### src/rtl/nibble_serial_subtractor.sv
// nibble_serial_subtractor: multi-cycle in1 - in2 (in1 + ~in2 + 1), one 4-bit slice per clock, LSB first
// Optional clamp on signed overflow: define SUB_SATURATE_EN.
module nibble_serial_subtractor #(
    parameter int WIDTH   = 32,
    parameter int SLICE_W = 4
) (
    input  logic             clk,
    input  logic             rst_n,
    input  logic             i_in_valid,
    output logic             o_in_ready,
    input  logic [WIDTH-1:0] i_in1,
    input  logic [WIDTH-1:0] i_in2,
    output logic             o_out_valid,
    input  logic             i_out_ready,
    output logic [WIDTH-1:0] o_diff,
    output logic             o_cout,
    output logic             o_of
);
    localparam int N  = WIDTH / SLICE_W;
    localparam int CW = (N > 1) ? $clog2(N) : 1;
    localparam int BW = $clog2(WIDTH);

    typedef enum logic [1:0] {IDLE, RUN, DONE} state_t;

    state_t             r_state;
    state_t             w_next;
    logic [WIDTH-1:0]   r_in1;
    logic [WIDTH-1:0]   r_in2;
    logic [WIDTH-1:0]   r_diff;
    logic               r_carry;
    logic               r_cout;
    logic               r_of;
    logic [CW-1:0]      r_cnt;
    logic [BW-1:0]      w_base;
    logic [SLICE_W-1:0] w_a;
    logic [SLICE_W-1:0] w_b;
    logic [SLICE_W:0]   w_sum;
    logic               w_last;
    logic               w_ovf;

    assign w_base = BW'(r_cnt) * BW'(SLICE_W);
    assign w_a    = r_in1[w_base +: SLICE_W];
    assign w_b    = r_in2[w_base +: SLICE_W];
    assign w_sum  = {1'b0, w_a} + {1'b0, ~w_b} + {{SLICE_W{1'b0}}, r_carry};
    assign w_last = (r_cnt == CW'(N - 1));
    assign w_ovf  = (r_in1[WIDTH-1] != r_in2[WIDTH-1]) && (w_sum[SLICE_W-1] != r_in1[WIDTH-1]);

    // state register
    always_ff @(posedge clk) begin
        if (!rst_n) r_state <= IDLE;
        else        r_state <= w_next;
    end

    // next-state logic
    always_comb begin
        w_next = r_state;
        case (r_state)
            IDLE:    w_next = i_in_valid ? RUN : IDLE;
            RUN:     w_next = w_last ? DONE : RUN;
            DONE:    w_next = i_out_ready ? IDLE : DONE;
            default: w_next = IDLE;
        endcase
    end

    // handshake outputs decoded from state
    always_comb begin
        o_in_ready  = (r_state == IDLE);
        o_out_valid = (r_state == DONE);
    end

    // operand capture and slice-serial datapath; a reset wipes any partial result
    always_ff @(posedge clk) begin
        if (!rst_n) begin
            r_in1   <= '0;
            r_in2   <= '0;
            r_diff  <= '0;
            r_carry <= 1'b0;
            r_cout  <= 1'b0;
            r_of    <= 1'b0;
            r_cnt   <= '0;
        end else if (r_state == IDLE && i_in_valid) begin
            r_in1   <= i_in1;
            r_in2   <= i_in2;
            r_carry <= 1'b1;
            r_cnt   <= '0;
        end else if (r_state == RUN) begin
            r_diff[w_base +: SLICE_W] <= w_sum[SLICE_W-1:0];
            r_carry <= w_sum[SLICE_W];
            r_cnt   <= w_last ? '0 : r_cnt + CW'(1);
            if (w_last) begin
                r_cout <= w_sum[SLICE_W];
                r_of   <= w_ovf;
`ifdef SUB_SATURATE_EN
                if (w_ovf) r_diff <= {r_in1[WIDTH-1], {(WIDTH-1){~r_in1[WIDTH-1]}}};
`endif
            end
        end
    end

    assign o_diff = r_diff;
    assign o_cout = r_cout;
    assign o_of   = r_of;
endmodule

### config.mk
export PLATFORM = asap7
export DESIGN_NAME = nibble_serial_subtractor
export DESIGN_NICKNAME = d
export VERILOG_FILES = /design/src/rtl/nibble_serial_subtractor.sv
export SDC_FILE = /design/constraint.sdc
export NUM_CORES = 1
export LEC_CHECK = 0
export BUFFER_PORTS_ARGS = -buffer_cell BUFx4_ASAP7_75t_R
export CAP_MARGIN = 20
export CORE_UTILIZATION = 55
export CORNER = TC
export DETAILED_ROUTE_END_ITERATION = 8
export PLACE_DENSITY = 0.8
export SLEW_MARGIN = 5
export SYNTH_ARGS = -nofsm -noshare
export SYNTH_HDL_FRONTEND = slang
export SYNTH_SLANG_ARGS = --single-unit
### constraint.sdc
# times in ps, capacitances in fF
create_clock -name clk -period 645 [get_ports clk]
set_input_delay 129 -clock clk [delete_from_list [all_inputs] [get_ports clk]]
set_output_delay 129 -clock clk [all_outputs]
set_load 3 [all_outputs]
# After elaboration in Yosys (flattened, before gate mapping)
# Index checks and enable logic that the tools add are counted.
[op_classes] n_addsub=4 eq_ne=5 n_shift=4 muxes=8 n_bitwise=3 reduce_logical=7
[ops] cell="$shiftx A32 B6 Y4" n=2
[ops] cell="$bwmux W32" n=1
[ops] cell="$shift A4 B7 Y32 const A" n=1
[ops] cell="$shiftx A4 B7 Y32" n=1
[ops] cell="$neg A5 Y7" n=1
[ops] cell="$pmux W2 S3" n=1
[ops] cell="$add A4 B4 Y5" n=1
[ops] cell="$add A5 B1 Y5" n=1
[ops] cell="$mux W2" n=2
[ops] cell="$not A4 Y4" n=1
[ops] cell="$add A3 B1 Y3 const B" n=1
[ops] cell="$eq A3 B3 Y1 const B" n=1
[ops] cell="$mux W1" n=3
[ops] cell="$mux W3" n=1
[ops] cell="$reduce_and A3 Y1" n=1
[ops] cell="$eq A2 B1 Y1 const B" n=1
[ops] cell="$eq A2 B2 Y1 const B" n=1
[ops] cell="$logic_and A1 B1 Y1" n=2
[ops] cell="$logic_not A2 Y1" n=1
[ops] cell="$ne A1 B1 Y1" n=2
[ops] cell="$not A1 Y1" n=2
[ops] cell="$reduce_and A2 Y1" n=1
[ops] cell="$reduce_bool A2 Y1" n=1
[ops] cell="$reduce_or A2 Y1" n=1
[totals] register_bits=104 input_bits=68 output_inout_bits=36 wordCells=39

# Depth between registers and ports, before layout
# Gate-level depths: netlist of the first run.
[depth] depth_word=6 ltp_mapped=16

# Worst setup path after synthesis of the first run
# Ideal clock, no wire load.
[synth_timing] path_kind="reg-to-reg" from="register r_cnt[1]" to="register r_of, in the netlist o_of" arrival_ps=560.0 required_ps=624.5 slack_ps=64.5 path_stages_with_launch=17 path_buffers=3 period_less_slack_ps=580.5 path_cell_list="DFFHQNx1 > BUFx6f > BUFx4f > BUFx2 > AND2x2 > AO21x1 > OA22x2 > OA211x2 > AO21x1 > FAx1 > NAND2x1 > OA33x2 > OA31x2 > AO32x1 > AOI22x1 > OR2x2 > AND4x2"
[synth_between] elab_chain_cells=6
[synth_lines] item="from (decl)" line_no="33" source="logic [CW-1:0] r_cnt;"
[synth_lines] item="from (signal assigned)" line_no="89" source="r_cnt <= w_last ? '0 : r_cnt + CW'(1);"
[synth_lines] item="$shiftx A32 B6 Y4" line_no="43" source="assign w_b = r_in2[w_base +: SLICE_W];"
[synth_lines] item="$not A4 Y4" line_no="44" source="assign w_sum = {1'b0, w_a} + {1'b0, ~w_b} + {{SLICE_W{1'b0}}, r_carry};"
[synth_lines] item="$add A4 B4 Y5" line_no="44"
[synth_lines] item="$add A5 B1 Y5" line_no="44"
[synth_lines] item="$ne A1 B1 Y1" line_no="46" source="assign w_ovf = (r_in1[WIDTH-1] != r_in2[WIDTH-1]) && (w_sum[SLICE_W-1] != r_in1[WIDTH-1]);"
[synth_lines] item="$logic_and A1 B1 Y1" line_no="46"
[synth_lines] item="to (signal assigned)" line_no="92" source="r_of <= w_ovf;"
[synth_lines] item="to (decl)" line_no="32" source="logic r_of;"
# Several ways; a longest one is shown, not always the timed one.
# A chain may end at the register's enable or synchronous reset.

# Final worst setup path of the first run
# Same ends and word-level chain as after synthesis.

==> results of run 1 <==
## cells by family after synthesis
family | count (synthesis)
simple gates | 184
compound gates | 163
buf+inv | 104
flops | 104
xor+xnor | 3
fa+ha+maj | 3
## layout by cell type (no fill, tap or decap), drive strengths merged
cell	count
OA33	1
OR2	19
AO221	2
AO31	2
BUF	123
AO211	3
AOI221	1
MAJ	1
OA22	2
DFFHQN	104
AOI22	2
AO32	1
AO33	1
OR3	19
AO22	1
INV	59
OR4	3
XNOR2	3
AOI211	3
FA	2
AO21	11
AND4	7
OA21	9
AND3	5
AND2	18
OAI21	4
OA211	114
NAND2	107
NOR2	6
OA31	3
AOI21	3
## report_power, final
part / internal, mW / switching, mW
Clock: 0.0520 / 0.0627
Combinational: 0.0478 / 0.0413
Sequential: 0.203 / 0.00895
## per-layer routing
| metal | vias to the layer above | track usage, % | part of all wire, % |
|---|---|---|---|
| M4 | 68 | 3.65 | 9.7 |
| M3 | 316 | 18.4 | 47 |
| M1 | 2076 | - | - |
| M6 | 0 | 0 | 0 |
| M7 | - | 0 | 0 |
| M5 | 2 | 3.49 | 4.2 |
| M2 | 2795 | 22.8 | 39 |
## stage by stage
| stage | total power, mW | instance area [um2] | setup WS [ps] |
|---|---|---|---|
| 3_3_place_gp | 0.307 | 83.7 | 74.2 |
| 3_5_place_dp | 0.308 | 83.7 | 59.6 |
| 5_1_grt | 0.427 | 85.7 | 33.8 |
| 6_report | 0.416 | 85.7 | 52.3 |
| 2_1_floorplan | 0.288 | 73.9 | 64.5 |
| 4_1_cts | 0.416 | 85.7 | 59.0 |
## area by class of cell
| type | instances | area share (%) |
|---|---|---|
| Clock buffer | 14 | 2.06 |
| Clock inverter | 2 | 0.221 |
| Inverter | 57 | 2.98 |
| Multi-Input combinational cell | 353 | 43.5 |
| Sequential cell | 104 | 35.4 |
| Tap cell | 84 | 2.86 |
| Timing Repair Buffer | 109 | 12.9 |
## registers in the layout (all words and copies together), names as in the netlist
signal,cells
r_in1,32
r_cnt,3
r_state,2
o_diff,32
o_cout,1
o_of,1
r_in2,32
r_carry,1
## tightest hold or removal path: stages, from the launching register on
cell	delay, ps
DFFHQNx1	59
NAND2x1	11
AND4x2	18
## final timing paths
path | to | slack (ps)
worst max-delay path | o_of | 52
worst min-delay path | o_of | 70
worst max register to register | o_of | 52
worst min register to register | o_of | 70
==> flow_summary_export.csv, run 1 <==
group,metric,value,unit
setup_path,cp-start-kind,"flop",
timing,fmax,1690,MHz
setup_path,reg2regPathDepth,13,
pwr,pwr_density_cell,4850,nW/um2
yosys,yosysMostFrequentCell,"OA211x2",
floorplan,die_w,13.6,um
floorplan,dieHeight,13.6,um
route,antenna_left,0,
placement,globalplace.congestion,0.611,
global_route,grt_max_degree,117,
setup_path,critPathMaxStageDelay,102,ps
cts,clkLatencyLatePin,69,ps
setup_path,crit_top_cell,"NAND2x1",
global_route,overflow,0,
finish,antenna_cells,0,
floorplan,core,131,um2
cts,cts_resized,0,
timing,setup_tns,0,ps
cts,cts_max_path_buffers,2,
route,vias_per_cell,7.27,
timing,fin_crit_sh,91.9,%
finish,layout-drive-gt1-share,47.9,%
timing,setup_viol,0,
timing,max_slew_margin,-5.81,%
cts,clk_pin_slew,30,ps
route,drc,0,
setup_path,crit_cells,13,
placement,dpl.hpwl,1.06,mm
floorplan,dieArea,185,um2
floorplan,start_util,56.4,%
setup_path,r2r_start,"r_cnt[1]",
global_route,first_global_vias,4797,
finish,multiInputGateArea,37.3,um2
placement,dp.cells,707,
cts,cts_setup_buffers,0,
yosys,synth_common_cells,"OA211x2, NAND2x1, DFFHQNx1",
route,dr_wl_m3,687,um
route,wl_m2,576,um
yosys,synth-seq-cells,104,
cts,cts_max_level,3,
setup_path,startpoint,"r_cnt[1]",
yosys,synth_comb_area_leader,"compound AO/OA/AOI/OAI gates",
global_route,grt_pass1_wl,2.29,mm
timing,hold_viol_final,0,
setup_path,critPathBufInv,1,
worst_hold_path,worstHoldPathType,"flop to flop",
cts,postCtsHoldBufs,0,
route,drt_wl_total,1.47,mm
outcome,violations,"max-slew violations",
finish,post-route-util,65.4,%
yosys,synth_nets,631,
finish,fillers,666,
yosys,avgSynthCellArea,0.132,um2
yosys,yosys_warnings,1,
placement,port_buffers,103,
route,drt_iter0_drc,151,
setup_path,path_max_fanout,18,
yosys,syn_inst,561,
route,num_vias,5257,
global_route,grt_usage,9.82,%
yosys,netlist.area_leader.share,41.0,%
timing,finClkSkew,5.68,ps
yosys,async_reset_ff_share,0,%
yosys,synth-adder-area-share,0.729,%
setup_path,crit_chain,"INVx3 > NAND2x1 > OA22x2 > OA211x2 > AO21x1 > FAx1 > NAND2x1 > OA33x2 > OA31x2 > AO32x1 > AOI22x1 > OR2x2 > AND4x2",
finish,nets,704,
cts,cts_num_sinks,104,
setup_path,crit_type,"flop to flop",
route,dr.pass1.iters,4,
cts,cts_buffers,9,
timing,rsz0062_at_grt,"false",
timing,fin_crit,593,ps
yosys,synth_compound_area_share,27.0,%
yosys,synth-simple-area-share,22.1,%
yosys,seq_area_frac_synth,41.0,%
timing,max_slew.worst_pin.slew,339,ps
worst_hold_path,worstHoldStart,"o_of",
route,wl_m4,143,um
yosys,synth-xor-area-share,0.651,%
cts,cts_tree,"done",
setup_path,critPathSlowestCell,"DFFHQNx2",
setup_path,crit_arrival,647,ps
pwr,leakagePower,79.5,nW
cts,cts_root_buf,"BUFx4",
pwr,ir_drop,1.90,mV
timing,holdWs,70.4,ps
yosys,synth.distinct_cells,37,
finish,final_cells,723,
finish,ff_latch_area,30.3,um2
finish,syn2layout_area_growth,15.9,%
timing,slew_violations,39,
floorplan,pin_count,104,
run,drv_cap,0,
yosys,ys_top_cells_by_area,"DFFHQNx1, OA211x2, NAND2x1",
setup_path,cp.required,700,ps
worst_hold_path,holdPathStages,2,
setup_path,cpLargestDelayFamily,"compound AO/OA/AOI/OAI gates",
yosys,synth_top_area_cell,"DFFHQNx1",
floorplan,rows,42,
yosys,synthFlopType,"DFFHQNx1",
setup_path,end_kind,"flop",
route,wl_per_cell,2.03,um
outcome,status,"finished with violations",
yosys,synth_area,74.0,um2
(Power assumes the default switching activity.)
==> run 2, diff against run 1 <==
- ABC_AREA: default -> 1
- PLACE_DENSITY: 0.8 -> 0.79
==> run 2 against run 1 <==
Net effect: the run now ends clean; combinational power grew 19%; global-route usage up 0.48 points; final area rose by 9.5%; utilization down 0.077 points; setup slack better by 54 ps; total power grew 6.0%; critical path type unchanged; sequential cell count stayed put; worst hold slack got worse by 18 ps; sequential share of layout area decreased by 3.1 points; routed wire length rose by 8.8%; final cell count up 15%; clock skew up 1.2 ps.
==> flow_summary_export.csv, run 2 <==
group,metric,value,unit
placement,port_buffers,103,
route,top_layer,"M5",
placement,dp_slack,117,ps
pwr,pwr_density_cell,4700,nW/um2
floorplan,dieHeight,14.1,um
setup_path,cp-start-kind,"flop",
cts,cts_max_path_buffers,2,
timing,setup_viol,0,
setup_path,path_max_fanout,18,
timing,max_slew.worst_pin.slew,225,ps
yosys,yosysMostFrequentCell,"OA21x2",
route,antenna_left,0,
cts,cts_root_buf,"BUFx4",
timing,rsz0062_at_grt,"false",
global_route,first_global_vias,5542,
timing,worst_slack,107,ps
yosys,synth_area,80.9,um2
route,drt_iter0_drc,109,
floorplan,pin_count,104,
yosys,yosys_warnings,1,
finish,post-route-util,65.3,%
finish,ff_latch_area,30.3,um2
finish,syn2layout_area_growth,16.1,%
route,drt_wl_total,1.60,mm
yosys,synth-seq-cells,104,
yosys,synthFlopType,"DFFHQNx1",
global_route,grt_usage,10.3,%
pwr,p_sw,0.139,mW
floorplan,start_util,56.3,%
timing,slew_violations,0,
finish,layout_common_cells,"OA21x2, INVx1, BUFx4",
finish,multiInputGateArea,41.1,um2
timing,hold_viol_final,0,
timing,max_slew_margin,29.6,%
timing,fmax,1860,MHz
timing,fin_crit,538,ps
cts,clkLatencyLatePin,70,ps
run,drv_cap,0,
placement,globalplace.congestion,0.566,
route,wl_m2,600,um
yosys,synth_top_area_cell,"DFFHQNx1",
cts,cts_tree,"done",
finish,nets,810,
pwr,leakagePower,87.0,nW
route,num_vias,5646,
yosys,seq_area_frac_synth,37.5,%
pwr,comb_power_share,24.1,%
cts,cts_num_sinks,104,
finish,layout-drive-gt1-share,38.8,%
route,drc,0,
setup_path,cp.required,702,ps
timing,holdWs,52.0,ps
yosys,async_reset_ff_share,0,%
yosys,netlist.area_leader.share,37.5,%
finish,final_cells,833,
placement,dp.cells,817,
finish,fillers,754,
floorplan,core,144,um2
route,wl_per_cell,1.92,um
cts,clk_pin_slew,35,ps
route,vias_per_cell,6.78,
timing,setup_tns,0,ps
route,wl_m4,157,um
placement,dpl.hpwl,1.21,mm
finish,layout_commonest_cell,"OA21x2",
yosys,synth.distinct_cells,34,
global_route,overflow,0,
outcome,status,"completed",
timing,fin_crit_sh,83.5,%
yosys,ys_top_cells_by_area,"DFFHQNx1, OA21x2, AOI21x1",
pwr,clkPwrFrac,27.9,%
pwr,ir_drop,1.76,mV
pwr,pwr-share-seq,47.9,%
route,dr_wl_m3,780,um
cts,cts_setup_buffers,0,
pwr,p_sw_share,31.5,%
floorplan,dieArea,200,um2
setup_path,end_kind,"flop",
cts,postCtsHoldBufs,0,
pwr,intPower,0.302,mW
global_route,grt_max_degree,67,
yosys,synth_common_cells,"OA21x2, INVx1, DFFHQNx1",
cts,cts_resized,0,
cts,cts_max_level,3,
setup_path,crit_arrival,595,ps
yosys,avgSynthCellArea,0.123,um2
worst_hold_path,worstHoldPathType,"flop to flop",
route,dr.pass1.iters,4,
setup_path,crit_type,"flop to flop",
yosys,syn_inst,657,
yosys,synth_nets,727,
finish,antenna_cells,0,
timing,finClkSkew,6.86,ps
cts,cts_buffers,9,
floorplan,die_w,14.1,um
global_route,grt_pass1_wl,2.62,mm
floorplan,rows,44,
run 2: cell count changes after synthesis, sizes merged, moves of 15 or more:
cell,before,now
AND2,18,3
AO21,11,32
AOI21,3,67
INV,57,124
NAND2,107,40
NOR2,6,48
OA21,9,137
OA211,114,0
OAI21,4,28
OR2,19,1
OR3,19,2
run 2: layout make-up:
type / count / share of cell area (%)
clock inverters: 5 / 1.55
repair buffers: 111 / 11.9
multi-input cells: 390 / 43.8
well taps: 88 / 2.73
clock buffers: 11 / 1.57
flip-flops and latches: 104 / 32.3
inverters: 124 / 6.04
run 2: critical path: stages (launching register included):
cell and delay [ps]:
DFFHQNx1 95, INVx3 64, NOR2x1 24, BUFx3 31, AO221x1 32, AO21x1 27, FAx1 43, FAx1 154
OA21x2 50
run 2: path summary, 6_finish.rpt:
kind	startpoint	endpoint	slack [ps]	cells after the start
max	r_cnt[1]	o_diff[13]	107	8
min	o_diff[16]	o_diff[16]	52	1
max reg2reg	r_cnt[1]	o_diff[13]	107	8
min reg2reg	o_diff[16]	o_diff[16]	52	1
run 2: power by group through the flow:
stage	registers [mW]	logic [mW]	clock network, mW
after floorplan	0.218	0.0881	0
after global placement	0.220	0.105	0
after detailed placement	0.220	0.106	0
after CTS	0.211	0.106	0.124
after global routing	0.212	0.111	0.130
final	0.211	0.106	0.123
run 2: metrics by stage:
stage	area (um2)	power, mW
2_1_floorplan	80.9	0.306
3_3_place_gp	90.9	0.325
3_5_place_dp	90.9	0.326
4_1_cts	93.9	0.442
5_1_grt	93.9	0.453
6_report	93.9	0.441
run 2: cells by family after synthesis:
family	after synthesis	synth area share [%]
adder cells (fa/ha/maj)	2	0.505
AND/OR/NAND/NOR	105	12.5
buffers and inverters	163	11.6
flip-flops	104	37.5
AO/OA/AOI/OAI	281	37.4
XOR/XNOR	2	0.433
run 2: metal layers:
| metal | vias up | GRT usage (%) |
|---|---|---|
| M1 | 2287 | - |
| M2 | 3000 | 22.8 |
| M3 | 296 | 20.8 |
| M4 | 63 | 3.44 |
| M5 | 0 | 3.02 |
| M6 | 0 | 0 |
| M7 | - | 0 |
==> run 3, diff against run 2 <==
- clock period: 645 -> 510 ps (I/O delays scaled with it)
==> run 3 against run 2 <==
Net effect: global-route usage is essentially flat; total power grew 34%; clock-buffer cell count grew 3; utilization grew 0.16 points; combinational power grew 28%; routed wire length shrank 0.19%; setup slack lost 73 ps; maximum frequency grew 13%; highest routed layer unchanged.
==> flow_summary_export.csv, run 3 (synthesis results as in run 2) <==
group,metric,value,unit
outcome,status,"completed",
finish,layout_common_cells,"OA21x2, INVx1, BUFx4",
pwr,intPower,0.423,mW
global_route,grtUsagem2,22.9,%
finish,antenna_cells,0,
global_route,overflow,0,
setup_path,cp.required,564,ps
finish,fillers,777,
cts,cts_max_path_buffers,2,
cts,cts_tree,"done",
floorplan,core,144,um2
setup_path,path_max_fanout,19,
pwr,comb_power_share,23.0,%
timing,slew_violations,0,
setup_path,end_kind,"flop",
floorplan,pin_count,104,
floorplan,die_w,14.1,um
finish,layout_commonest_cell,"OA21x2",
global_route,use_m4,3.26,%
timing,holdWs,51.6,ps
global_route,grt_max_degree,78,
finish,post-route-util,65.5,%
setup_path,reg2reg_slack,34,ps
global_route,first_global_vias,5501,
route,num_vias,5701,
route,wl_per_cell,1.90,um
timing,max_slew_margin,18.7,%
worst_hold_path,holdPathStages,1,
finish,nets,815,
placement,dpl.hpwl,1.20,mm
pwr,ir_drop,2.33,mV
pwr,p_sw_share,28.3,%
route,drt_iter0_drc,138,
route,vias_per_cell,6.80,
floorplan,start_util,56.3,%
pwr,p_sw,0.167,mW
global_route,grt_pass1_wl,2.60,mm
timing,max_slew.worst_pin.slew,260,ps
timing,finClkSkew,4.70,ps
pwr,pwr-share-seq,45.3,%
timing,fin_crit,476,ps
timing,rsz0062_at_grt,"false",
finish,syn2layout_area_growth,16.4,%
placement,port_buffers,103,
setup_path,reg2regPathDepth,8,
route,dr.pass1.iters,3,
timing,fmax,2100,MHz
global_route,busiest_layer,"M2",
route,dr_wl_m3,766,um
global_route,use_m3,20.1,%
route,wl_m4,151,um
pwr,leakagePower,89.1,nW
timing,worst_slack,33.9,ps
cts,cts_root_buf,"BUFx4",
floorplan,rows,44,
floorplan,dieHeight,14.1,um
timing,hold_viol_final,0,
setup_path,cp-start-kind,"flop",
pwr,clkPwrFrac,31.7,%
floorplan,dieArea,200,um2
setup_path,crit_type,"flop to flop",
setup_path,r2r_start,"r_cnt[0]",
placement,globalplace.congestion,0.557,
cts,clkLatencyLatePin,68,ps
route,drc,0,
route,antenna_left,0,
placement,dp_slack,-5.25,ps
timing,fin_crit_sh,93.3,%
timing,setup_viol,0,
cts,cts_buffers,9,
run,drv_cap,0,
finish,layout-drive-gt1-share,39.2,%
pwr,pwr_density_cell,6270,nW/um2
finish,ff_latch_area,30.3,um2
finish,multiInputGateArea,41.1,um2
global_route,grt_usage,10.2,%
cts,cts_max_level,3,
route,drt_wl_total,1.60,mm
cts,cts_num_sinks,104,
setup_path,crit_arrival,530,ps
route,wl_m2,604,um
cts,clk_pin_slew,32,ps
setup_path,startpoint,"r_cnt[0]",
setup_path,crit_end,"o_diff[24]",
worst_hold_path,worstHoldPathType,"flop to flop",
setup_path,r2r_end,"o_diff[24]",
run 3: cell count changes in the layout (fill, tap and decap cells not counted), sizes merged:
cell	previous run	this run
CKINVDC	4	0
BUF	122	130
INV	125	126
run 3: how the worst min path moves through the flow:
stage / start / endpoint / slack (ps)
5_1_grt: i_in2[25] / r_in2[25] / 54
4_1_cts: o_diff[8] / o_diff[8] / 52
6_report: o_diff[8] / o_diff[8] / 52
3_3_place_gp: o_diff[12] / o_diff[12] / 53
2_1_floorplan: o_diff[0] / o_diff[0] / 51
3_5_place_dp: o_diff[8] / o_diff[8] / 53
run 3: timing repair:
action | CTS | global route
hold buffers | 0 | 0
setup endpoints to repair | 8 | 0
gates resized for setup | 0 | 0
setup buffers | 1 | 0
run 3: layout make-up:
type / count / area share [%]
clock buffers: 14 / 2.67
clock inverters: 2 / 0.232
inverters: 124 / 6.03
multi-input cells: 390 / 43.7
flip-flops and latches: 104 / 32.2
well taps: 88 / 2.73
repair buffers: 116 / 12.4
run 3: critical path, stage by stage (launching register included):
cell	delay [ps]
DFFHQNx2	93
INVx11	25
NOR2x1	41
AO22x1	40
AO221x1	31
AO21x1	28
FAx1	138
AO21x1	49
AOI21x1	14
run 3: power by group through the flow:
stage	clock (mW)	sequential, mW	combinational (mW)
after detailed placement	0	0.278	0.134
after CTS	0.188	0.268	0.136
after global routing	0.196	0.268	0.142
after global placement	0	0.278	0.133
after floorplan	0	0.276	0.111
final	0.187	0.267	0.136
run 3: per-layer routing:
layer / share of wire, % / vias to the layer above
M1: - / 2297
M2: 38 / 3035
M3: 48 / 300
M4: 9.5 / 69
M5: 4.6 / 0
M6: 0 / 0
M7: 0 / -
run 3: per-stage QoR:
stage | total power [mW] | instances | setup TNS [ps] | instance area (um2)
after floorplan | 0.388 | 657 | 0 | 80.9
after global placement | 0.411 | 821 | 0 | 91.3
after detailed placement | 0.412 | 821 | -41.2 | 91.3
after CTS | 0.592 | 838 | 0 | 94.1
after global routing | 0.606 | 838 | 0 | 94.1
final | 0.590 | 838 | 0 | 94.1
